## src/rtl/id_stage_fwd_pkg.sv

```systemverilog
// Shared decode constants and types for the id_stage_fwd decode stage.
// The optional writeback bypass is enabled with `define ID_WB_BYPASS_EN.
package id_stage_fwd_pkg;

    localparam int unsigned ALUOP_W = 10;
    localparam logic [ALUOP_W-1:0] ALUOP_NOP = '0;
    localparam logic RST_ENABLE   = 1'b1;
    localparam logic READ_ENABLE  = 1'b1;
    localparam logic WRITE_ENABLE = 1'b1;
    localparam logic [4:0] ZERO_REG = 5'd0;

    typedef enum logic [6:0] {
        OPC_LOAD   = 7'b0000011,
        OPC_OP_IMM = 7'b0010011,
        OPC_OP     = 7'b0110011,
        OPC_LUI    = 7'b0110111
    } opcode_t;

    typedef struct packed {
        logic [ALUOP_W-1:0] aluop;
        logic               re1;
        logic               re2;
        logic               we;
        logic               mem_rd;
        logic               illegal;
    } dec_t;

endpackage

```

## src/rtl/id_stage_fwd_if.sv

```systemverilog
// Handshake, regfile, forwarding and ID/EX bundle of the decode stage.
// wb_* signals exist only when ID_WB_BYPASS_EN is defined.
interface id_stage_fwd_if #(
    parameter int unsigned XLEN    = 32,
    parameter int unsigned RADDR_W = 5,
    parameter int unsigned NUM_FWD = 2
);

    logic                       in_valid_i;
    logic                       in_ready_o;
    logic [XLEN-1:0]            inst_addr_i;
    logic [31:0]                inst_i;
    logic                       flush_i;
    logic [RADDR_W-1:0]         reg1_raddr_o;
    logic [RADDR_W-1:0]         reg2_raddr_o;
    logic                       reg1_re_o;
    logic                       reg2_re_o;
    logic [XLEN-1:0]            reg1_rdata_i;
    logic [XLEN-1:0]            reg2_rdata_i;
    logic [NUM_FWD-1:0]         fwd_we_i;
    logic [NUM_FWD*RADDR_W-1:0] fwd_waddr_i;
    logic [NUM_FWD*XLEN-1:0]    fwd_wdata_i;
    logic [NUM_FWD-1:0]         fwd_pend_i;
`ifdef ID_WB_BYPASS_EN
    logic                       wb_we_i;
    logic [RADDR_W-1:0]         wb_waddr_i;
    logic [XLEN-1:0]            wb_wdata_i;
`endif
    logic                       out_valid_o;
    logic                       out_ready_i;
    logic [XLEN-1:0]            inst_addr_o;
    logic [9:0]                 aluop_o;
    logic [XLEN-1:0]            op1_o;
    logic [XLEN-1:0]            op2_o;
    logic                       reg_we_o;
    logic [RADDR_W-1:0]         reg_waddr_o;
    logic                       mem_rd_o;
    logic                       illegal_o;

    modport master (
        output in_valid_i, inst_addr_i, inst_i, flush_i,
        output reg1_rdata_i, reg2_rdata_i,
        output fwd_we_i, fwd_waddr_i, fwd_wdata_i, fwd_pend_i,
`ifdef ID_WB_BYPASS_EN
        output wb_we_i, wb_waddr_i, wb_wdata_i,
`endif
        output out_ready_i,
        input  in_ready_o, reg1_raddr_o, reg2_raddr_o, reg1_re_o, reg2_re_o,
        input  out_valid_o, inst_addr_o, aluop_o, op1_o, op2_o,
        input  reg_we_o, reg_waddr_o, mem_rd_o, illegal_o
    );

    modport slave (
        input  in_valid_i, inst_addr_i, inst_i, flush_i,
        input  reg1_rdata_i, reg2_rdata_i,
        input  fwd_we_i, fwd_waddr_i, fwd_wdata_i, fwd_pend_i,
`ifdef ID_WB_BYPASS_EN
        input  wb_we_i, wb_waddr_i, wb_wdata_i,
`endif
        input  out_ready_i,
        output in_ready_o, reg1_raddr_o, reg2_raddr_o, reg1_re_o, reg2_re_o,
        output out_valid_o, inst_addr_o, aluop_o, op1_o, op2_o,
        output reg_we_o, reg_waddr_o, mem_rd_o, illegal_o
    );

endinterface

```

## src/rtl/id_stage_fwd_mux.sv

```systemverilog
// id_fwd_mux: per-port operand resolution over prioritised forwarding sources
// (source 0 highest), optional writeback bypass (ID_WB_BYPASS_EN), then regfile.
module id_fwd_mux #(
    parameter int unsigned XLEN    = 32,
    parameter int unsigned RADDR_W = 5,
    parameter int unsigned NUM_FWD = 2
) (
    input  logic [RADDR_W-1:0]         raddr,
    input  logic                       re,
    input  logic [NUM_FWD-1:0]         fwd_we,
    input  logic [NUM_FWD*RADDR_W-1:0] fwd_waddr,
    input  logic [NUM_FWD*XLEN-1:0]    fwd_wdata,
    input  logic [NUM_FWD-1:0]         fwd_pend,
`ifdef ID_WB_BYPASS_EN
    input  logic                       wb_we,
    input  logic [RADDR_W-1:0]         wb_waddr,
    input  logic [XLEN-1:0]            wb_wdata,
`endif
    input  logic [XLEN-1:0]            rdata,
    output logic [XLEN-1:0]            data,
    output logic                       pend
);

    logic hit;

    always_comb begin
        data = rdata;
        pend = 1'b0;
        hit  = 1'b0;
`ifdef ID_WB_BYPASS_EN
        if (wb_we && (wb_waddr == raddr)) begin
            data = wb_wdata;
        end
`endif
        // first hit wins, so younger sources shadow older ones and the wb bypass
        for (int unsigned k = 0; k < NUM_FWD; k++) begin
            if (!hit && fwd_we[k] && (fwd_waddr[k*RADDR_W +: RADDR_W] == raddr)) begin
                hit  = 1'b1;
                data = fwd_wdata[k*XLEN +: XLEN];
                pend = fwd_pend[k];
            end
        end
        if (!re || (raddr == '0)) begin
            data = '0;
            pend = 1'b0;
        end
    end

endmodule

```

## src/rtl/id_stage_fwd.sv

```systemverilog
// Decode stage: RV32I OP/OP-IMM/LOAD/LUI decode, forwarding, load-use interlock, ID/EX register.
// Optional writeback bypass source enabled with `define ID_WB_BYPASS_EN.
module id_stage_fwd #(
    parameter int unsigned XLEN    = 32,
    parameter int unsigned RADDR_W = 5,
    parameter int unsigned NUM_FWD = 2
) (
    input logic          clk_i,
    input logic          rst_i,
    id_stage_fwd_if.slave bus
);

    import id_stage_fwd_pkg::*;

    logic [6:0]      opcode;
    logic [2:0]      funct3;
    logic [4:0]      rd;
    logic [4:0]      rs1;
    logic [4:0]      rs2;
    logic [XLEN-1:0] imm_i;
    logic [XLEN-1:0] imm_u;
    logic [XLEN-1:0] imm;
    dec_t            dec;

    assign opcode = bus.inst_i[6:0];
    assign rd     = bus.inst_i[11:7];
    assign funct3 = bus.inst_i[14:12];
    assign rs1    = bus.inst_i[19:15];
    assign rs2    = bus.inst_i[24:20];
    assign imm_i  = XLEN'($signed(bus.inst_i[31:20]));
    assign imm_u  = XLEN'($signed({bus.inst_i[31:12], 12'b0}));

    always_comb begin
        dec       = '0;
        dec.aluop = ALUOP_NOP;
        imm       = '0;
        case (opcode_t'(opcode))
            OPC_OP_IMM: begin
                dec.re1   = READ_ENABLE;
                dec.we    = WRITE_ENABLE;
                dec.aluop = {funct3, opcode};
                imm       = imm_i;
            end
            OPC_OP: begin
                dec.re1   = READ_ENABLE;
                dec.re2   = READ_ENABLE;
                dec.we    = WRITE_ENABLE;
                dec.aluop = {funct3, opcode};
            end
            OPC_LOAD: begin
                dec.re1    = READ_ENABLE;
                dec.we     = WRITE_ENABLE;
                dec.mem_rd = 1'b1;
                dec.aluop  = {funct3, opcode};
                imm        = imm_i;
            end
            OPC_LUI: begin
                dec.we    = WRITE_ENABLE;
                dec.aluop = {funct3, opcode};
                imm       = imm_u;
            end
            default: dec.illegal = 1'b1;
        endcase
        if (rd == ZERO_REG) begin
            dec.we = 1'b0;
        end
    end

    assign bus.reg1_raddr_o = RADDR_W'(rs1);
    assign bus.reg2_raddr_o = RADDR_W'(rs2);
    assign bus.reg1_re_o    = dec.re1;
    assign bus.reg2_re_o    = dec.re2;

    logic [XLEN-1:0] data1;
    logic [XLEN-1:0] data2;
    logic            pend1;
    logic            pend2;

    id_fwd_mux #(.XLEN(XLEN), .RADDR_W(RADDR_W), .NUM_FWD(NUM_FWD)) u_mux1 (
        .raddr     (bus.reg1_raddr_o),
        .re        (dec.re1),
        .fwd_we    (bus.fwd_we_i),
        .fwd_waddr (bus.fwd_waddr_i),
        .fwd_wdata (bus.fwd_wdata_i),
        .fwd_pend  (bus.fwd_pend_i),
`ifdef ID_WB_BYPASS_EN
        .wb_we     (bus.wb_we_i),
        .wb_waddr  (bus.wb_waddr_i),
        .wb_wdata  (bus.wb_wdata_i),
`endif
        .rdata     (bus.reg1_rdata_i),
        .data      (data1),
        .pend      (pend1)
    );

    id_fwd_mux #(.XLEN(XLEN), .RADDR_W(RADDR_W), .NUM_FWD(NUM_FWD)) u_mux2 (
        .raddr     (bus.reg2_raddr_o),
        .re        (dec.re2),
        .fwd_we    (bus.fwd_we_i),
        .fwd_waddr (bus.fwd_waddr_i),
        .fwd_wdata (bus.fwd_wdata_i),
        .fwd_pend  (bus.fwd_pend_i),
`ifdef ID_WB_BYPASS_EN
        .wb_we     (bus.wb_we_i),
        .wb_waddr  (bus.wb_waddr_i),
        .wb_wdata  (bus.wb_wdata_i),
`endif
        .rdata     (bus.reg2_rdata_i),
        .data      (data2),
        .pend      (pend2)
    );

    logic [XLEN-1:0]    op2_sel;
    logic               stall;
    logic               fire;
    logic               out_valid;
    logic [XLEN-1:0]    inst_addr_q;
    logic [ALUOP_W-1:0] aluop_q;
    logic [XLEN-1:0]    op1_q;
    logic [XLEN-1:0]    op2_q;
    logic               we_q;
    logic [RADDR_W-1:0] waddr_q;
    logic               mem_rd_q;
    logic               illegal_q;

    assign op2_sel = dec.re2 ? data2 : imm;
    // a pending producer only matters when there is an instruction to decode
    assign stall   = bus.in_valid_i && (pend1 || pend2);
    assign bus.in_ready_o = (rst_i == RST_ENABLE) ||
                            (!stall && (!out_valid || bus.out_ready_i));
    assign fire    = bus.in_valid_i && bus.in_ready_o;

    always_ff @(posedge clk_i) begin
        if (rst_i == RST_ENABLE) begin
            out_valid   <= 1'b0;
            inst_addr_q <= '0;
            aluop_q     <= ALUOP_NOP;
            op1_q       <= '0;
            op2_q       <= '0;
            we_q        <= 1'b0;
            waddr_q     <= '0;
            mem_rd_q    <= 1'b0;
            illegal_q   <= 1'b0;
        end else if (bus.flush_i) begin
            out_valid <= 1'b0;
        end else if (fire) begin
            out_valid   <= 1'b1;
            inst_addr_q <= bus.inst_addr_i;
            aluop_q     <= dec.aluop;
            op1_q       <= data1;
            op2_q       <= op2_sel;
            we_q        <= dec.we;
            waddr_q     <= RADDR_W'(rd);
            mem_rd_q    <= dec.mem_rd;
            illegal_q   <= dec.illegal;
        end else if (stall && (!out_valid || bus.out_ready_i)) begin
            out_valid <= 1'b0;
            aluop_q   <= ALUOP_NOP;
            we_q      <= 1'b0;
        end else if (bus.out_ready_i && !bus.in_valid_i) begin
            out_valid <= 1'b0;
        end
    end

    assign bus.out_valid_o = out_valid;
    assign bus.inst_addr_o = inst_addr_q;
    assign bus.aluop_o     = aluop_q;
    assign bus.op1_o       = op1_q;
    assign bus.op2_o       = op2_q;
    assign bus.reg_we_o    = we_q;
    assign bus.reg_waddr_o = waddr_q;
    assign bus.mem_rd_o    = mem_rd_q;
    assign bus.illegal_o   = illegal_q;

endmodule
```

## src/flat_wrapper.sv

```systemverilog
// flat-port wrapper written by rule: the top's interface ports become plain ports
module id_stage_fwd_flat import id_stage_fwd_pkg::*;
#(
    parameter int unsigned XLEN    = 32,
    parameter int unsigned RADDR_W = 5,
    parameter int unsigned NUM_FWD = 2
)
  (clk_i, rst_i, bus_in_valid_i, bus_inst_addr_i, bus_inst_i, bus_flush_i, bus_reg1_rdata_i, bus_reg2_rdata_i, bus_fwd_we_i, bus_fwd_waddr_i, bus_fwd_wdata_i, bus_fwd_pend_i, bus_out_ready_i, bus_in_ready_o, bus_reg1_raddr_o, bus_reg2_raddr_o, bus_reg1_re_o, bus_reg2_re_o, bus_out_valid_o, bus_inst_addr_o, bus_aluop_o, bus_op1_o, bus_op2_o, bus_reg_we_o, bus_reg_waddr_o, bus_mem_rd_o, bus_illegal_o);
  id_stage_fwd_if #(.XLEN(XLEN), .RADDR_W(RADDR_W), .NUM_FWD(NUM_FWD)) bus_i ();
  input logic clk_i;
  input logic rst_i;
  input wire logic [$bits(bus_i.in_valid_i)-1:0] bus_in_valid_i;
  input wire logic [$bits(bus_i.inst_addr_i)-1:0] bus_inst_addr_i;
  input wire logic [$bits(bus_i.inst_i)-1:0] bus_inst_i;
  input wire logic [$bits(bus_i.flush_i)-1:0] bus_flush_i;
  input wire logic [$bits(bus_i.reg1_rdata_i)-1:0] bus_reg1_rdata_i;
  input wire logic [$bits(bus_i.reg2_rdata_i)-1:0] bus_reg2_rdata_i;
  input wire logic [$bits(bus_i.fwd_we_i)-1:0] bus_fwd_we_i;
  input wire logic [$bits(bus_i.fwd_waddr_i)-1:0] bus_fwd_waddr_i;
  input wire logic [$bits(bus_i.fwd_wdata_i)-1:0] bus_fwd_wdata_i;
  input wire logic [$bits(bus_i.fwd_pend_i)-1:0] bus_fwd_pend_i;
  input wire logic [$bits(bus_i.out_ready_i)-1:0] bus_out_ready_i;
  output wire logic [$bits(bus_i.in_ready_o)-1:0] bus_in_ready_o;
  output wire logic [$bits(bus_i.reg1_raddr_o)-1:0] bus_reg1_raddr_o;
  output wire logic [$bits(bus_i.reg2_raddr_o)-1:0] bus_reg2_raddr_o;
  output wire logic [$bits(bus_i.reg1_re_o)-1:0] bus_reg1_re_o;
  output wire logic [$bits(bus_i.reg2_re_o)-1:0] bus_reg2_re_o;
  output wire logic [$bits(bus_i.out_valid_o)-1:0] bus_out_valid_o;
  output wire logic [$bits(bus_i.inst_addr_o)-1:0] bus_inst_addr_o;
  output wire logic [$bits(bus_i.aluop_o)-1:0] bus_aluop_o;
  output wire logic [$bits(bus_i.op1_o)-1:0] bus_op1_o;
  output wire logic [$bits(bus_i.op2_o)-1:0] bus_op2_o;
  output wire logic [$bits(bus_i.reg_we_o)-1:0] bus_reg_we_o;
  output wire logic [$bits(bus_i.reg_waddr_o)-1:0] bus_reg_waddr_o;
  output wire logic [$bits(bus_i.mem_rd_o)-1:0] bus_mem_rd_o;
  output wire logic [$bits(bus_i.illegal_o)-1:0] bus_illegal_o;
  assign bus_i.in_valid_i = bus_in_valid_i;
  assign bus_i.inst_addr_i = bus_inst_addr_i;
  assign bus_i.inst_i = bus_inst_i;
  assign bus_i.flush_i = bus_flush_i;
  assign bus_i.reg1_rdata_i = bus_reg1_rdata_i;
  assign bus_i.reg2_rdata_i = bus_reg2_rdata_i;
  assign bus_i.fwd_we_i = bus_fwd_we_i;
  assign bus_i.fwd_waddr_i = bus_fwd_waddr_i;
  assign bus_i.fwd_wdata_i = bus_fwd_wdata_i;
  assign bus_i.fwd_pend_i = bus_fwd_pend_i;
  assign bus_i.out_ready_i = bus_out_ready_i;
  assign bus_in_ready_o = bus_i.in_ready_o;
  assign bus_reg1_raddr_o = bus_i.reg1_raddr_o;
  assign bus_reg2_raddr_o = bus_i.reg2_raddr_o;
  assign bus_reg1_re_o = bus_i.reg1_re_o;
  assign bus_reg2_re_o = bus_i.reg2_re_o;
  assign bus_out_valid_o = bus_i.out_valid_o;
  assign bus_inst_addr_o = bus_i.inst_addr_o;
  assign bus_aluop_o = bus_i.aluop_o;
  assign bus_op1_o = bus_i.op1_o;
  assign bus_op2_o = bus_i.op2_o;
  assign bus_reg_we_o = bus_i.reg_we_o;
  assign bus_reg_waddr_o = bus_i.reg_waddr_o;
  assign bus_mem_rd_o = bus_i.mem_rd_o;
  assign bus_illegal_o = bus_i.illegal_o;
  id_stage_fwd #(.XLEN(XLEN), .RADDR_W(RADDR_W), .NUM_FWD(NUM_FWD)) u_core (.clk_i(clk_i), .rst_i(rst_i), .bus(bus_i));
endmodule
```

## config.mk

```make
export PLATFORM = asap7
export DESIGN_NAME = id_stage_fwd_flat
export DESIGN_NICKNAME = d
export VERILOG_FILES = /design/src/rtl/id_stage_fwd_pkg.sv /design/src/rtl/id_stage_fwd_if.sv /design/src/rtl/id_stage_fwd_mux.sv /design/src/rtl/id_stage_fwd.sv /design/src/flat_wrapper.sv
export SDC_FILE = /design/constraint.sdc
export NUM_CORES = 1
export LEC_CHECK = 0
export ABC_AREA = 0
export BUFFER_PORTS_ARGS = -buffer_cell BUFx4_ASAP7_75t_R
export CORE_MARGIN = 1
export CORE_UTILIZATION = 39
export CORNER = BC
export DETAILED_ROUTE_END_ITERATION = 8
export GPL_TIMING_DRIVEN = 0
export PLACE_DENSITY = 0.67
export SLEW_MARGIN = 20
export SYNTH_ARGS = -nofsm -noshare
export SYNTH_HDL_FRONTEND = slang
export SYNTH_HIERARCHICAL = 1
export SYNTH_MINIMUM_KEEP_SIZE = 0
export SYNTH_SLANG_ARGS = --single-unit
```

## constraint.sdc

```tcl
# times in ps, capacitances in fF
create_clock -name clk_i -period 390 [get_ports clk_i]
set_input_delay 39 -clock clk_i [delete_from_list [all_inputs] [get_ports clk_i]]
set_output_delay 39 -clock clk_i [all_outputs]
set_load 2 [all_outputs]
```

## asap7_excerpts/config.mk

```make
# From asap7/config.mk (excerpt)
# The design's config.mk overrides what is set with ?=.
export DONT_USE_CELLS          = *x1p*_ASAP7* *xp*_ASAP7*
export DONT_USE_CELLS          += SDF* ICG*
export IO_PLACER_H             ?= M4
export IO_PLACER_V             ?= M5
export PLACE_DENSITY ?= 0.60
export MIN_ROUTING_LAYER       ?= M2
export MIN_CLK_ROUTING_LAYER   ?= M4
export MAX_ROUTING_LAYER       ?= M7
```

## asap7_excerpts/tech.lef

```lef
# From asap7/lef/asap7_tech_1x_201209.lef (excerpt)
LAYER M1
  TYPE ROUTING ;
  DIRECTION VERTICAL ;
  PITCH 0.036 ;
  WIDTH 0.018 ;
END M1
LAYER M2
  TYPE ROUTING ;
  DIRECTION HORIZONTAL ;
  WIDTH 0.018 ;
  PITCH 0.045 0.036 ;
END M2
LAYER M3
  TYPE ROUTING ;
  DIRECTION VERTICAL ;
  PITCH 0.036 ;
  WIDTH 0.018 ;
END M3
LAYER M4
  TYPE ROUTING ;
  DIRECTION HORIZONTAL ;
  PITCH 0.048 ;
  WIDTH 0.024 ;
END M4
LAYER M5
  TYPE ROUTING ;
  DIRECTION VERTICAL ;
  PITCH 0.048 ;
  WIDTH 0.024 ;
END M5
LAYER M6
  TYPE ROUTING ;
  DIRECTION HORIZONTAL ;
  PITCH 0.064 ;
  WIDTH 0.032 ;
END M6
LAYER M7
  TYPE ROUTING ;
  DIRECTION VERTICAL ;
  PITCH 0.064 ;
  WIDTH 0.032 ;
  TYPE ROUTING ;
  DIRECTION VERTICAL ;
END M7
# From asap7/lef/asap7sc7p5t_28_R_1x_220121a.lef (excerpt)
SITE asap7sc7p5t
  CLASS CORE ;
  SIZE 0.054 BY 0.270 ;
END asap7sc7p5t
```

## asap7_excerpts/setRC.tcl

```tcl
# From asap7/setRC.tcl (excerpt)
# Resistance in kohm and capacitance in fF, per um of wire. Final timing uses extracted values instead.
set_layer_rc -layer M2 -resistance 4.62311E-02 -capacitance 1.84542E-01
set_layer_rc -layer M3 -resistance 3.63251E-02 -capacitance 1.53955E-01
set_layer_rc -layer M4 -resistance 2.03083E-02 -capacitance 1.89434E-01
set_layer_rc -layer M5 -resistance 1.93005E-02 -capacitance 1.71593E-01
set_layer_rc -layer M6 -resistance 1.18619E-02 -capacitance 1.76146E-01
set_layer_rc -layer M7 -resistance 1.25311E-02 -capacitance 1.47030E-01
set_wire_rc -signal -resistance 3.23151E-02 -capacitance 1.73323E-01
set_wire_rc -clock -resistance 5.13971E-02 -capacitance 1.44549E-01
```

## asap7_excerpts/cells.lib

```liberty
/* Excerpt of the cell library that the flow read, with its values unchanged. It holds, for a
   selection of cell families, the type with the most instances after synthesis of the first run. It
   also covers part of the worst setup path after layout of the first run. Delay tables are given
   for some arcs of that path, cut to the rows and columns near its slews and loads. Where several
   tables fit an arc's edges, the slowest sets its delay; tables that set no delay on this path are
   left out. All files have the units and conditions of the first. Everything else is left out. */
/* asap7/lib/NLDM/asap7sc7p5t_AO_RVT_FF_nldm_211120.lib.gz */
library (asap7sc7p5t_AO_RVT_FF_nldm_211120) {
  delay_model : table_lookup;
  capacitive_load_unit (1,ff);
  leakage_power_unit : "1pW";
  time_unit : "1ps";
  voltage_unit : "1V";
  nom_temperature : 0;
  nom_voltage : 0.77;
  operating_conditions (PVT_0P77V_0C) {
    process : 1;
    temperature : 0;
    voltage : 0.77;
  }
  lu_table_template (delay_template_7x7_x1) {
    variable_1 : input_net_transition;
    variable_2 : total_output_net_capacitance;
  }
  cell (AO21x1_ASAP7_75t_R) {
    area : 0.08748;
    leakage_power () {
      value : 82.0151;
    }
    pin (Y) {
      direction : output;
      function : "(A1 * A2) + (B)";
      timing () {
        related_pin : "B";
        timing_sense : positive_unate;
        timing_type : combinational;
        when : "(!A1 * A2)";
        cell_rise (delay_template_7x7_x1) {
          index_1 ("10, 20, 40");
          index_2 ("1.44, 2.88");
          values ( \
            "13.9384, 17.8686", \
            "16.1035, 20.0729", \
            "18.9545, 22.9151" \
          );
        }
      }
    }
    pin (A1) {
      direction : input;
      capacitance : 0.620008;
      rise_capacitance : 0.620008;
      fall_capacitance : 0.611597;
    }
    pin (A2) {
      direction : input;
      capacitance : 0.634173;
      rise_capacitance : 0.634173;
      fall_capacitance : 0.634001;
    }
    pin (B) {
      direction : input;
      capacitance : 0.634463;
      rise_capacitance : 0.626818;
      fall_capacitance : 0.634463;
    }
  }
}
/* asap7/lib/NLDM/asap7sc7p5t_INVBUF_RVT_FF_nldm_220122.lib.gz */
library (asap7sc7p5t_INVBUF_RVT_FF_nldm_211120) {
  lu_table_template (delay_template_7x7_x1) {
    variable_1 : input_net_transition;
    variable_2 : total_output_net_capacitance;
  }
  cell (BUFx2_ASAP7_75t_R) {
    area : 0.0729;
    leakage_power () {
      value : 86.9786;
    }
    pin (Y) {
      direction : output;
      function : "A";
      timing () {
        related_pin : "A";
        timing_sense : positive_unate;
        timing_type : combinational;
        cell_rise (delay_template_7x7_x1) {
          index_1 ("20, 40");
          index_2 ("2.88, 5.76, 11.52, 23.04");
          values ( \
            "19.4002, 23.4934, 31.2509, 46.5124", \
            "23.184, 27.2907, 35.1222, 50.3904" \
          );
        }
      }
    }
    pin (A) {
      direction : input;
      capacitance : 0.577042;
      rise_capacitance : 0.577042;
      fall_capacitance : 0.576706;
    }
  }
  cell (BUFx3_ASAP7_75t_R) {
    area : 0.08748;
    pin (Y) {
      direction : output;
      function : "A";
      timing () {
        related_pin : "A";
        timing_sense : positive_unate;
        timing_type : combinational;
        cell_fall (delay_template_7x7_x1) {
          index_1 ("5, 10, 20");
          index_2 ("5.76, 11.52");
          values ( \
            "16.5021, 21.2998", \
            "18.1104, 22.91", \
            "21.196, 26.0084" \
          );
        }
      }
    }
    pin (A) {
      direction : input;
      capacitance : 0.693513;
      rise_capacitance : 0.693366;
      fall_capacitance : 0.693513;
    }
  }
  cell (INVx1_ASAP7_75t_R) {
    area : 0.04374;
    leakage_power () {
      value : 32.6162;
    }
    pin (Y) {
      direction : output;
      function : "!A";
      timing () {
        related_pin : "A";
        timing_sense : negative_unate;
        timing_type : combinational;
        cell_rise (delay_template_7x7_x1) {
          index_1 ("10, 20, 40");
          index_2 ("2.88, 5.76");
          values ( \
            "12.5882, 20.1878", \
            "16.0743, 23.6779", \
            "21.4407, 30.6086" \
          );
        }
      }
    }
    pin (A) {
      direction : input;
      capacitance : 0.683716;
      rise_capacitance : 0.683678;
      fall_capacitance : 0.683716;
    }
  }
  cell (INVx3_ASAP7_75t_R) {
    area : 0.0729;
    pin (Y) {
      direction : output;
      function : "!A";
      timing () {
        related_pin : "A";
        timing_sense : negative_unate;
        timing_type : combinational;
        cell_fall (delay_template_7x7_x1) {
          index_1 ("5, 10, 20, 40");
          index_2 ("5.76, 11.52");
          values ( \
            "7.41293, 11.901", \
            "8.99894, 13.435", \
            "11.5694, 16.7122", \
            "14.8628, 21.7159" \
          );
        }
      }
    }
    pin (A) {
      direction : input;
      capacitance : 1.95945;
      rise_capacitance : 1.95867;
      fall_capacitance : 1.95945;
    }
  }
}
/* asap7/lib/NLDM/asap7sc7p5t_OA_RVT_FF_nldm_211120.lib.gz */
library (asap7sc7p5t_OA_RVT_FF_nldm_211120) {
  lu_table_template (delay_template_7x7_x1) {
    variable_1 : input_net_transition;
    variable_2 : total_output_net_capacitance;
  }
  cell (OA211x2_ASAP7_75t_R) {
    area : 0.11664;
    leakage_power () {
      value : 109.87;
    }
    pin (Y) {
      direction : output;
      function : "(A1 * B * C) + (A2 * B * C)";
    }
    pin (A1) {
      direction : input;
      capacitance : 0.541166;
      rise_capacitance : 0.536639;
      fall_capacitance : 0.541166;
    }
    pin (A2) {
      direction : input;
      capacitance : 0.570419;
      rise_capacitance : 0.570067;
      fall_capacitance : 0.570419;
    }
    pin (B) {
      direction : input;
      capacitance : 0.437017;
      rise_capacitance : 0.437017;
      fall_capacitance : 0.430291;
    }
    pin (C) {
      direction : input;
      capacitance : 0.447261;
      rise_capacitance : 0.447261;
      fall_capacitance : 0.439142;
    }
  }
  cell (OA21x2_ASAP7_75t_R) {
    area : 0.10206;
    pin (Y) {
      direction : output;
      function : "(A1 * B) + (A2 * B)";
      timing () {
        related_pin : "B";
        timing_sense : positive_unate;
        timing_type : combinational;
        when : "(A1 * !A2)";
        cell_rise (delay_template_7x7_x1) {
          index_1 ("5, 10, 20, 40, 80");
          index_2 ("1.44, 2.88, 5.76, 11.52");
          values ( \
            "16.2206, 18.7715, 23.1502, 31.1067", \
            "17.1387, 19.688, 24.067, 32.0298", \
            "18.9316, 21.4773, 25.8598, 33.8223", \
            "21.713, 24.3251, 28.7729, 36.8195", \
            "25.7161, 28.3808, 32.8934, 40.9589" \
          );
        }
      }
    }
    pin (A1) {
      direction : input;
      capacitance : 0.618357;
      rise_capacitance : 0.61012;
      fall_capacitance : 0.618357;
    }
    pin (A2) {
      direction : input;
      capacitance : 0.64849;
      rise_capacitance : 0.64849;
      fall_capacitance : 0.648421;
    }
    pin (B) {
      direction : input;
      capacitance : 0.636321;
      rise_capacitance : 0.636321;
      fall_capacitance : 0.629252;
    }
  }
}
/* asap7/lib/NLDM/asap7sc7p5t_SIMPLE_RVT_FF_nldm_211120.lib.gz */
library (asap7sc7p5t_SIMPLE_RVT_FF_nldm_250407) {
  lu_table_template (delay_template_7x7) {
    variable_1 : input_net_transition;
    variable_2 : total_output_net_capacitance;
  }
  cell (AND5x1_ASAP7_75t_R) {
    area : 0.11664;
    pin (Y) {
      direction : output;
      function : "(A * B * C * D * E)";
      timing () {
        related_pin : "C";
        timing_sense : positive_unate;
        timing_type : combinational;
        cell_rise (delay_template_7x7) {
          index_1 ("10, 20, 40");
          index_2 ("5.76, 11.52");
          values ( \
            "42.8791, 58.7997", \
            "44.4403, 60.3535", \
            "47.2935, 63.2605" \
          );
        }
      }
    }
    pin (A) {
      direction : input;
      capacitance : 0.565781;
      rise_capacitance : 0.563914;
      fall_capacitance : 0.565781;
    }
    pin (B) {
      direction : input;
      capacitance : 0.521039;
      rise_capacitance : 0.521039;
      fall_capacitance : 0.510908;
    }
    pin (C) {
      direction : input;
      capacitance : 0.519626;
      rise_capacitance : 0.519626;
      fall_capacitance : 0.508592;
    }
    pin (D) {
      direction : input;
      capacitance : 0.519304;
      rise_capacitance : 0.519304;
      fall_capacitance : 0.507665;
    }
    pin (E) {
      direction : input;
      capacitance : 0.560405;
      rise_capacitance : 0.560405;
      fall_capacitance : 0.547897;
    }
  }
}
/* asap7/lib/NLDM/asap7sc7p5t_SEQ_RVT_FF_nldm_220123.lib */
library (asap7sc7p5t_SEQ_RVT_FF_nldm_220123) {
  cell (DFFHQNx1_ASAP7_75t_R) {
    area : 0.2916;
    leakage_power () {
      value : 150.698;
    }
    pin (QN) {
      direction : output;
      function : "IQN";
    }
    pin (CLK) {
      direction : input;
      capacitance : 0.52201;
      rise_capacitance : 0.517449;
      fall_capacitance : 0.52201;
    }
    pin (D) {
      direction : input;
      capacitance : 0.62135;
      rise_capacitance : 0.62135;
      fall_capacitance : 0.619256;
    }
    ff (IQN,IQNN) {
      clocked_on : "CLK";
      next_state : "!D";
    }
  }
}
```

### Word level (Yosys, flattened, before mapping)

Cells that the tools add are included.

| word-level totals | value |
|---|---|
| register bits | 115 |
| input port bits | 211 |
| output and inout bits | 128 |
| logic and storage cells | 82 |

| operators by class | value |
|---|---|
| eq/ne operators | 8 |
| mux-type cells | 30 |
| bitwise operators | 1 |
| reductions and logical operators | 34 |

Operators with widths:

| kind | number |
|---|---|
| $mux 32 | 7 |
| $pmux 32 s2 | 1 |
| $mux 10 | 3 |
| $eq 5x5->1 | 4 |
| $mux 1 | 19 |
| $logic_not 5->1 | 3 |
| $eq 7x6->1 const B | 2 |
| $logic_and 1x1->1 | 11 |
| $eq 7x2->1 const B | 1 |
| $eq 7x5->1 const B | 1 |
| $logic_not 1->1 | 7 |
| $logic_or 1x1->1 | 5 |
| $reduce_and 2->1 | 2 |
| $reduce_or 2->1 | 2 |
| $reduce_or 4->1 | 1 |
| $reduce_bool 3->1 | 1 |
| $reduce_or 3->1 | 1 |
| $reduce_bool 2->1 | 1 |
| $not 1->1 | 1 |

### Depth between registers and ports, before layout

Gate-level depths: netlist of the first run.

| logic depth | value |
|---|---|
| depth after elaboration | 16 |
| mapped depth | 14 |
| gate-level depth less buffers | 10 |

### By module

Netlist of the first run, hierarchy kept.

By module, submodules not included:

| module | instances | cells each | area an instance (sq um) | seq. area each (sq um) |
|---|---|---|---|---|
| id_stage_fwd | 1 | 593 | 75.758 | 32.659 |
| id_fwd_mux (u_core.u_mux2) | 1 | 178 | 17.642 | 0.000 |
| id_fwd_mux (u_core.u_mux1) | 1 | 150 | 16.519 | 0.000 |

### Least setup slack after synthesis of the first run

OpenSTA, ideal clock, no wires.

| timing path | value |
|---|---|
| path kind | input port to flip-flop |
| start | input port bus_inst_i[1] |
| end | register u_core.op2_q[0], in the netlist u_core/bus.op2_o[0] |
| setup time | 15.2 ps |
| data arrival time | 311.2 ps |
| data required time | 374.8 ps |
| setup slack | 63.7 ps |
| stages | 14 |
| buffers on the path | 4 |
| cells stage by stage | AND2x2 AND5x2 BUFx2 AND2x2 OA21x2 BUFx2 OA21x2 OA21x2 OA21x2 INVx3 NAND2x2 BUFx6f BUFx3 OA211x2 |

| between the ends | value |
|---|---|
| elaborated cells on any way between the ends | 24 |
| those cells by class | 4 x eq/ne; 7 x mux; 13 x reduce/logical |

RTL lines:

| element | line | source |
|---|---|---|
| from (decl) | flat_wrapper.sv:14 | `input wire logic [$bits(bus_i.inst_i)-1:0] bus_inst_i;` |
| $eq 7x6->1 | id_stage_fwd.sv:37 | `case (opcode_t'(opcode))` |
| $mux 1 | id_stage_fwd.sv:37 |  |
| via bus_reg2_re_o | flat_wrapper.sv:27 | `output wire logic [$bits(bus_i.reg2_re_o)-1:0] bus_reg2_re_o;` |
| $logic_not 1->1 | id_stage_fwd_mux.sv:43 | `if (!re \|\| (raddr == '0)) begin` |
| $logic_or 1x1->1 | id_stage_fwd_mux.sv:43 |  |
| $mux 1 | id_stage_fwd_mux.sv:43 |  |
| via u_core.pend2 | id_stage_fwd.sv:77 | `logic pend2;` |
| $logic_or 1x1->1 | id_stage_fwd.sv:128 | `assign stall = bus.in_valid_i && (pend1 \|\| pend2);` |
| $logic_and 1x1->1 | id_stage_fwd.sv:128 |  |
| $logic_not 1->1 | id_stage_fwd.sv:130 | `(!stall && (!out_valid \|\| bus.out_ready_i));` |
| $logic_and 1x1->1 | id_stage_fwd.sv:130 |  |
| $logic_or 1x1->1 | id_stage_fwd.sv:129 | `assign bus.in_ready_o = (rst_i == RST_ENABLE) \|\|` |
| $logic_and 1x1->1 | id_stage_fwd.sv:131 | `assign fire = bus.in_valid_i && bus.in_ready_o;` |
| $reduce_and 2->1 (no source line) | -- |  |
| to (signal assigned) | id_stage_fwd.sv:151 | `op2_q <= op2_sel;` |
| to (decl) | id_stage_fwd.sv:120 | `logic [XLEN-1:0] op2_q;` |

The timed path passes the listed nets, and every way through them passes these cells.
A chain may end at the register's enable or synchronous reset.

### Worst setup path after layout of the first run

| timing path | value |
|---|---|
| start | input port bus_inst_i[2] |
| end | output port bus_in_ready_o |

| between the ends | value |
|---|---|
| word-level cells in the longest chain between the ends | 11 |
| elaborated cells on any way between the ends | 17 |
| those cells by class | 3 x eq/ne; 4 x mux; 10 x reduce/logical |

RTL lines:

| element | line | source |
|---|---|---|
| $eq 7x5->1, or another cell as far along | id_stage_fwd.sv:37 |  |
| $reduce_or 3->1 (no source line) * | -- |  |
| $mux 1 * | id_stage_fwd.sv:37 |  |
| $logic_not 1->1 * | id_stage_fwd_mux.sv:43 |  |
| $logic_or 1x1->1 * | id_stage_fwd_mux.sv:43 |  |
| $mux 1 * | id_stage_fwd_mux.sv:43 |  |
| via u_core.pend1 | id_stage_fwd.sv:76 | `logic pend1;` |
| $logic_or 1x1->1 * | id_stage_fwd.sv:128 |  |
| $logic_and 1x1->1 * | id_stage_fwd.sv:128 |  |
| $logic_not 1->1 * | id_stage_fwd.sv:130 |  |
| $logic_and 1x1->1 * | id_stage_fwd.sv:130 |  |
| $logic_or 1x1->1 * | id_stage_fwd.sv:129 |  |
| to (decl) | flat_wrapper.sv:23 | `output wire logic [$bits(bus_i.in_ready_o)-1:0] bus_in_ready_o;` |

Mark *: on every way through the listed nets, which the timed path passes. The rest lies on a longest branch.

### Use of the excerpt's cells after synthesis of the first run

Instances and area:

| cell | number | area of all instances (sq um) |
|---|---|---|
| AO21x1 | 134 | 11.722 |
| INVx1 | 134 | 5.861 |
| OA211x2 | 114 | 13.297 |
| DFFHQNx1 | 112 | 32.659 |
| OA21x2 | 74 | 7.552 |
| BUFx2 | 65 | 4.738 |
| BUFx3 | 14 | 1.225 |
| INVx3 | 3 | 0.219 |
| AND5x1 | 2 | 0.233 |
| other types (30) | 269 | 32.411 |
| total | 921 | 109.919 |

### Worst setup path after layout of the first run, arc by arc

Extracted parasitics: loads include the wires, and delays are computed at the effective capacitance, not at the whole load.

| start of the path | value |
|---|---|
| path kind | input port to output port |
| arrival at the input port | 39.0 ps |

Arcs:

| cell | pins | edge in and out | wire delay to the input (ps) | slew at the input (ps) | load (fF) | cell delay (ps) | output arrival (ps) |
|---|---|---|---|---|---|---|---|
| BUFx4 | A to Y | fall to fall | 0.1 | 0.2 | 4.42 | 18.6 | 57.6 |
| INVx1 | A to Y | fall to rise | 0.7 | 12.0 | 5.37 | 19.5 | 77.8 |
| AND5x1 | C to Y | rise to rise | 0.6 | 35.3 | 3.49 | 40.0 | 118.5 |
| BUFx2 | A to Y | rise to rise | 0.4 | 28.8 | 8.29 | 27.3 | 146.2 |
| AO21x1 | B to Y | rise to rise | 1.3 | 30.3 | 2.42 | 20.0 | 167.5 |
| OA21x2 | B to Y | rise to rise | 0.6 | 18.6 | 6.11 | 25.6 | 193.7 |
| BUFx2 | A to Y | rise to rise | 0.8 | 23.4 | 6.76 | 25.2 | 219.6 |
| OA21x2 | B to Y | rise to rise | 0.5 | 24.1 | 1.68 | 19.9 | 240.0 |
| OA21x2 | A1 to Y | rise to rise | 0.2 | 9.7 | 0.82 | 16.1 | 256.2 |
| OA21x2 | A2 to Y | rise to rise | 0.1 | 6.8 | 2.70 | 17.8 | 274.1 |
| INVx3 | A to Y | rise to fall | 0.3 | 12.5 | 7.53 | 10.5 | 284.9 |
| BUFx3 | A to Y | fall to fall | 1.3 | 16.6 | 7.76 | 21.1 | 307.2 |
| BUFx4 | A to Y | fall to fall | 0.6 | 17.7 | 2.68 | 22.8 | 330.6 |

| end of the path | value |
|---|---|
| data arrival time | 331.1 ps |
| data required time | 351.0 ps |
| setup slack | 19.9 ps |

==> reports/qor.yml, run 1 <==
port_buffers: 335
place_area_um2: 147.7
hold_viol: 0
cts_resized: 0
maxSlewViolCount: 0
required_ps: 351
cts_setup_buffers: 0
min-delay-start: "bus_inst_i[13]"
p_int_mw: 0.7480
powerDensity_nw_per_um2: 7159
drtPass1Iterations: 4
drc_errors: 0
end_kind: "output pin"
total_power_mw: 1.073
synth_top_area_frac: 0.2971
drt_iter0_markers: 328
rsz0062_at_grt: "no"
maxSlewHeadroom: 0.8599
die-area_um2: 353.0
status: "complete, no violations"
io_pins: 339
synth_ff_type: "DFFHQNx1"
via_per_inst: 7.489
setup_viol: 0
fin_nets: 1483
synth_area_per_cell_um2: 0.1193
clockRootBuffer: "BUFx4"
yosysTopAreaCell: "DFFHQNx1"
syn_inst: 921
core-area_um2: 275.7
synth-seq-area-share: 0.2971
leakagePower_nw: 102.3
synth-seq-cells: 112
clk_latency_ps: 52
num_rows: 61
grt_pass1_vias: 9734
switching_share: 0.3028
cts.path.max_buffers: 2
cap_violations: 0
p_comb_frac: 0.331
async_reset_ff_frac: 0
finClkSkew_ps: 3.278
wl_um: 3769
path_clk_slew_ps: 28
clock.fmax_mhz: 2702
power.share.clock: 0.230
cts_max_level: 3
cts_made_buffers: 9
ir_drop_v: 0.002603
p_switching_mw: 0.3249
finalSetupTns_ps: 0
grt.total_usage: 0.1255
reg2reg_from: "u_core/bus.out_valid_o$_SDFFE_PP0P_"
min_period_ps: 370.1
nFillCells: 1605
hold_ws_ps: 2.637
critPathLaunch: "bus_inst_i[2]"
tritoncts: "done"
multi_input_area_um2: 61.59
die_width_um: 18.79
die_y_um: 18.79
fin_crit_sh: 0.9490
ant_nets: 0
p_seq_frac: 0.439
routedWlPerCell_um: 2.694
stdcell_area_um2: 149.9
globalRoute.totalOverflow: 0
ys_warn_count: 35
crit_fanout: 10
cp_data_arrival_time_ps: 331
critPathLaunchType: "input pin"
synth_area_leaders: "DFFHQNx1 (30%), OA211x2 (12%), AO21x1 (11%), OA21x2 (6.9%), INVx1 (5.3%)"
num_vias: 10480
hpwl_um: 3084
grt_max_degree: 21
synthesis.area_um2: 109.9
gp_congestion: 0.5747
n_antenna_cell: 0
tightest_slew_ps: 44.83
ys_types: 39
cts.sinks: 112
start_util: 0.3987
syn_to_final_growth_pct: 36.37
critical_path_class: "input pin to output pin"
synth_common_cells: "AO21x1 (134), INVx1 (134), OA211x2 (114)"
drive_gt1_frac: 0.5732
hold_path.class: "input pin to register"
grt_pass1_wl_um: 5417
seq_area_um2: 32.66
## cell families (layout without fill, tap and decap cells)
kind of cell	Yosys count	after routing	synth area share
AO/OA/AOI/OAI	410	410	0.4203
buffers and inverters	241	596	0.1422
AND/OR/NAND/NOR	146	146	0.1235
flip-flops	112	112	0.2971
XOR/XNOR	11	11	0.01645
other	1	2	0.0003979
## sequential cells by signal, summed over array words and instances, names as in the netlist
signal	cells
u_core/bus.reg_we_o	1
u_core/bus.op1_o	32
u_core/bus.illegal_o	1
u_core/bus.reg_waddr_o	5
u_core/bus.mem_rd_o	1
u_core/bus.out_valid_o	1
u_core/bus.op2_o	32
u_core/bus.aluop_o	7
u_core/bus.inst_addr_o	32
## worst paths after layout
check,to,slack (ps),depth (start not counted)
min,u_core/bus.aluop_o[8]$_SDFFE_PP0P_,3,2
min reg2reg,u_core/bus.illegal_o$_SDFFE_PP0P_,42,1
max,bus_in_ready_o,20,13
max reg2reg,u_core/bus.op1_o[17]$_SDFFE_PP0P_,210,7
## power groups by stage
| stage | Sequential [mW] | Clock (mW) | Combinational, mW |
|---|---|---|---|
| after CTS | 0.471 | 0.250 | 0.355 |
| after detailed placement | 0.487 | 0 | 0.353 |
| after global placement | 0.487 | 0 | 0.352 |
| after floorplan | 0.486 | 0 | 0.195 |
| after global routing | 0.472 | 0.261 | 0.367 |
| final | 0.471 | 0.247 | 0.355 |
## cells in the final DEF, fill, tap and decap left out, drive strengths merged
master   synthesis  layout
AND2            60      60
AND3            33      33
AND4             5       5
AND5             3       3
AO21           134     134
AO22             9       9
AO221           32      32
AO222            3       3
AO32            11      11
AOI21            3       3
AOI211           1       1
AOI22            2       2
AOI221          21      21
BUF            102     451
CKINVDC          0       1
DFFHQN         112     112
INV            139     144
NAND2           26      26
NOR2             4       4
NOR3             1       1
OA21            74      74
OA211          114     114
OA222            3       3
OAI21            3       3
OR2              1       1
OR3              3       3
OR4              5       5
OR5              5       5
TIELO            1       2
XNOR2           11      11
## per-layer routing
metal  global-route usage  wire length [µm]
M7                      0                 0
M6                      0                 0
M5                0.03840               189
M4                0.06190               498
M3                 0.2348              1638
M2                 0.2831              1443
## per-stage QoR
stage               utilization  instances  setup WS [ps]
floorplan                     -        922          63.65
global placement         0.5357       1379          9.789
detailed placement       0.5357       1379          9.538
CTS                      0.5432       1397          19.97
global route             0.5437       1399          10.23
finish                   0.5437       1399          19.91
## repair_timing
action                     CTS  global route
hold buffers                 2             2
setup endpoints to repair    0             0
hold endpoints to repair     4             2
## worst max-delay path, stage by stage
cell    delay (ps)
BUFx4           19
INVx1           20
AND5x1          40
BUFx2           27
AO21x1          20
OA21x2          26
BUFx2           25
OA21x2          20
OA21x2          16
OA21x2          18
INVx3           10
BUFx3           21
BUFx4           23
## layout make-up
type                       count  area share
tap                          122     0.02373
timing repair buffer         339      0.2300
tie                            2   0.0005836
sequential                   112      0.2179
clock inverter                 6    0.006031
inverter                     139     0.04134
multi-input combinational    567      0.4109
clock buffer                  10    0.006614
buffer                       102     0.06293
No activity file was read; power rests on OpenSTA's default activity.
==> inputs of run 2 (changes only) <==
Settings changed: ABC_AREA 0 to unset, CORE_MARGIN 1 to 0.75, CORE_UTILIZATION 39 to 51, PLACE_DENSITY 0.67 to 0.83.
==> run 2 against run 1 <==
  * Setup slack better by 4.4 ps
  * Critical path depth stayed put
  * Clock power hardly changed
  * Sequential share of layout area is 0.077 points higher
  * Clock skew is 1.2 ps higher
  * Global-route usage is 3.0 points higher
  * Sequential power hardly changed
  * Critical path type unchanged
==> reports/qor.yml, run 2 (synthesized netlist as in run 1, its figures left out) <==
status: "complete, no violations"
tightest_slew_ps: 43.84
maxSlewHeadroom: 0.8630
path_buf_inv: 6
min-delay-start: "bus_inst_i[5]"
drc_errors: 0
ir_drop_v: 0.002749
crit_fanout: 10
hold_path.class: "input pin to register"
holdBufCountCts: 2
cts_resized: 0
die-area_um2: 261.8
grtUsagem4: 0.07291
start_util: 0.5152
setup_viol: 0
powerDensity_nw_per_um2: 7187
routedWlPerCell_um: 2.482
n_antenna_cell: 0
cap_violations: 0
path_clk_slew_ps: 27
port_buffers: 335
via_per_inst: 7.523
finalSetupTns_ps: 0
reg2regPathDepth: 7
reg2reg_to: "u_core/bus.op1_o[15]$_SDFFE_PP0P_"
grt_max_degree: 21
io_pins: 339
tritoncts: "done"
syn_to_final_growth_pct: 35.89
critPathMaxStageDelay_ps: 36
cts_setup_buffers: 0
critical_path_class: "input pin to output pin"
rsz0062_at_grt: "no"
reg2reg_from: "u_core/bus.out_valid_o$_SDFFE_PP0P_"
mostFrequentLayoutCell: "BUFx4"
cts.sinks: 112
gp_congestion: 0.6112
most-common-layout-cells: "BUFx4 (344), INVx1 (134), AO21x1 (134)"
setup_slack_ps: 24.31
nFillCells: 1227
cts_made_buffers: 9
grt_pass1_wl_um: 5097
clock.fmax_mhz: 2735
seq_area_um2: 32.66
required_ps: 351
ant_nets: 0
clockRootBuffer: "BUFx4"
multi_input_area_um2: 61.59
globalRoute.totalOverflow: 0
num_vias: 10410
r2r_setup_slack_ps: 209
total_power_mw: 1.074
leakagePower_nw: 102.3
fin_nets: 1481
hpwl_um: 2821
finClkSkew_ps: 4.461
hold_ws_ps: 4.472
min_period_ps: 365.7
fin_crit_sh: 0.9377
grt_pass1_vias: 9833
die_width_um: 16.18
fin_util: 0.7001
critPathLaunchType: "input pin"
min_path_cells: 2
drt_iter0_markers: 335
clk_latency_ps: 52
drive_gt1_frac: 0.5725
hold_viol: 0
num_rows: 54
cpLargestDelayFamily: "buffers and inverters"
drtPass1Iterations: 4
cp_data_arrival_time_ps: 327
core-area_um2: 213.4
preCtsSetupSlack_ps: 19.18
end_kind: "output pin"
cts.path.max_buffers: 2
maxSlewViolCount: 0
use_m2: 0.3312
die_y_um: 16.18
gr-usage-m3: 0.3105
cts_max_level: 3
min_to: "u_core/bus.aluop_o[5]$_SDFFE_PP0P_"
wl_um: 3432
cpMostUsedCell: "OA21x2"
grt.total_usage: 0.1551
busiest_layer: "M2"
crit_slowest_cell: "AND5x2"
cp_cell_sequence: "BUFx4, AND2x2, AND5x2, BUFx2, AO21x1, OA21x2, BUFx2, OA21x2, OA21x2, OA21x2, INVx3, BUFx3, BUFx4"
## run 2: final cells by class
cell class,instances,share of cell area
Inverter,139,0.04148
Tie cell,2,0.0005857
Buffer,102,0.06315
Clock buffer,10,0.006930
Sequential cell,112,0.2186
Multi-Input combinational cell,567,0.4123
Tap cell,108,0.02108
Timing Repair Buffer,337,0.2299
Clock inverter,6,0.005954
## run 2: how the worst max path moves through the flow
stage,start,endpoint,slack (ps),cells past startpoint
CTS,bus_inst_i[0],bus_in_ready_o,29,13
finish,bus_inst_i[0],bus_in_ready_o,24,13
floorplan,bus_inst_i[1],u_core/bus.op2_o[0]$_SDFFE_PP0P_,64,14
global placement,bus_inst_i[0],u_core/bus.op1_o[14]$_SDFFE_PP0P_,19,15
detailed placement,bus_inst_i[0],u_core/bus.op1_o[14]$_SDFFE_PP0P_,19,15
global route,bus_inst_i[0],bus_in_ready_o,19,13
## run 2: metal layers
metal,routed length (µm),part of all wire
M7,0,0
M6,0,0
M5,163,0.047
M4,483,0.14
M3,1609,0.47
M2,1176,0.34
## run 2: worst reg2reg max path, stage by stage (launching register included)
cell	delay [ps]
DFFHQNx1	47
NOR2x1	13
OA21x2	21
INVx3	11
NAND2x2	14
BUFx6f	17
BUFx3	26
OA211x2	26
## run 2: power by group
group | switching, mW | internal (mW)
clock | 0.170 | 0.0784
combinational | 0.144 | 0.210
sequential | 0.00957 | 0.461
## run 2: through the flow
stage | cells | cell area, µm²
global placement | 1365 | 147.3
detailed placement | 1365 | 147.3
finish | 1383 | 149.4
CTS | 1383 | 149.4
floorplan | 922 | 110.0
global route | 1383 | 149.4
==> inputs of run 3 (changes only) <==
Settings changed: CORE_UTILIZATION 51 to 55, PLACE_DENSITY 0.83 to 0.88.
Clock period 390 ps to 470 ps, I/O delays scaled along.
==> run 3 against run 2 <==
  * Non-clock buffer count fell by 2
  * Worst hold slack lost 0.64 ps
  * Sequential power fell by 17%
  * Clock power is 6% lower
  * Routed wire length hardly changed
  * Critical endpoint unchanged
  * Largest power group unchanged
==> reports/qor.yml, run 3 (synthesized netlist as in run 1, its figures left out) <==
status: "complete, no violations"
cts.sinks: 112
wl_um: 3429
cts_resized: 0
syn_to_final_growth_pct: 35.97
p_comb_frac: 0.321
p_seq_frac: 0.426
clock.fmax_mhz: 2602
grt_max_degree: 21
io_pins: 339
cp_data_arrival_time_ps: 337
via_per_inst: 7.642
clk_latency_ps: 52
die-area_um2: 244.5
gp_congestion: 0.6246
cts_made_buffers: 9
num_rows: 52
hold_viol: 0
crit_slowest_cell: "AND5x2"
critical_path_class: "input pin to output pin"
critPathMaxStageDelay_ps: 36
gr-usage-m3: 0.3386
grt_pass1_vias: 10050
power.share.clock: 0.254
ant_nets: 0
min_period_ps: 384.3
globalRoute.totalOverflow: 0
tightest_slew_ps: 45.47
die_y_um: 15.64
drtPass1Iterations: 4
cap_violations: 0
num_vias: 10520
drt_iter0_markers: 330
holdBufCountCts: 0
cts_max_level: 3
drc_errors: 0
most-common-layout-cells: "BUFx4 (344), INVx1 (134), AO21x1 (134)"
hpwl_um: 2793
drive_gt1_frac: 0.5719
grt_pass1_wl_um: 5143
setup_viol: 0
path_buf_inv: 6
leakagePower_nw: 102.6
end_kind: "output pin"
switching_share: 0.2934
fin_util: 0.7553
place_area_um2: 147.2
busiest_layer: "M2"
clockRootBuffer: "BUFx4"
critPathLaunchType: "input pin"
grt.total_usage: 0.1669
tritoncts: "done"
routedWlPerCell_um: 2.490
cts_setup_buffers: 0
die_width_um: 15.64
powerDensity_nw_per_um2: 6144
port_buffers: 335
ir_drop_v: 0.003829
preCtsSetupSlack_ps: 90.70
cpLargestDelayFamily: "buffers and inverters"
maxSlewHeadroom: 0.8579
p_switching_mw: 0.2694
n_antenna_cell: 0
wirelength_m2_um: 1121
nFillCells: 1069
finalSetupTns_ps: 0
mostFrequentLayoutCell: "BUFx4"
stdcell_area_um2: 149.5
rsz0062_at_grt: "no"
required_ps: 423
core-area_um2: 197.9
fin_crit_sh: 0.8177
cts.path.max_buffers: 2
cp_cell_sequence: "BUFx4, AND2x2, AND5x2, BUFx2, AO21x1, OA21x2, BUFx2, OA21x2, OA21x2, OA21x2, INVx3, BUFx3, BUFx4"
finClkSkew_ps: 4.013
fin_nets: 1479
m4_length_um: 505
maxSlewViolCount: 0
crit_fanout: 10
use_m2: 0.3492
hold_path.class: "input pin to register"
setup_slack_ps: 85.66
dr_wl_m3_um: 1636
hold_ws_ps: 3.832
path_clk_slew_ps: 27
p_int_mw: 0.6488
grtUsagem4: 0.07594
start_util: 0.5555
cpMostUsedCell: "OA21x2"
[run 3: changes by cell type in the layout (fill, tap and decap cells not counted), sizes merged]
cell	delta
INV	-1
BUF	-1
[run 3: power by group through the flow]
| stage | logic [mW] | clock network [mW] | registers, mW |
|---|---|---|---|
| global placement | 0.290 | 0 | 0.404 |
| floorplan | 0.162 | 0 | 0.403 |
| CTS | 0.293 | 0.231 | 0.391 |
| global route | 0.304 | 0.241 | 0.392 |
| detailed placement | 0.292 | 0 | 0.404 |
| finish | 0.294 | 0.233 | 0.391 |
[run 3: path summary, 6_finish.rpt]
check / start / end / slack [ps] / cells past startpoint
max: bus_inst_i[0] / bus_in_ready_o / 86 / 13
min: bus_flush_i / u_core/bus.out_valid_o$_SDFFE_PP0P_ / 4 / 2
max reg2reg: u_core/bus.out_valid_o$_SDFFE_PP0P_ / u_core/bus.op1_o[16]$_SDFFE_PP0P_ / 292 / 7
min reg2reg: u_core/bus.illegal_o$_SDFFE_PP0P_ / u_core/bus.illegal_o$_SDFFE_PP0P_ / 42 / 1
[run 3: per-stage QoR]
step                      power, mW  std cells
after detailed placement     0.6967       1361
after global routing         0.9370       1377
after global placement       0.6945       1361
after floorplan              0.5652        922
final                        0.9183       1377
after CTS                    0.9148       1377
[run 3: final cells by class]
| class | instances | area (µm²) | share of cell area |
|---|---|---|---|
| multi-input combinational | 567 | 61.59 | 0.4121 |
| timing repair buffer | 335 | 34.19 | 0.2288 |
| sequential | 112 | 32.66 | 0.2185 |
| buffer | 102 | 9.433 | 0.06312 |
| inverter | 139 | 6.197 | 0.04146 |
| tap | 104 | 3.033 | 0.02029 |
| clock buffer | 11 | 1.473 | 0.009853 |
| clock inverter | 5 | 0.8019 | 0.005365 |
| tie | 2 | 0.08748 | 0.0005853 |
[run 3: routing by layer]
| layer | up-vias | part of all wire |
|---|---|---|
| M7 | - | 0 |
| M6 | 0 | 0 |
| M5 | 2 | 0.048 |
| M4 | 182 | 0.15 |
| M3 | 895 | 0.48 |
| M2 | 5469 | 0.33 |
| M1 | 3975 | - |
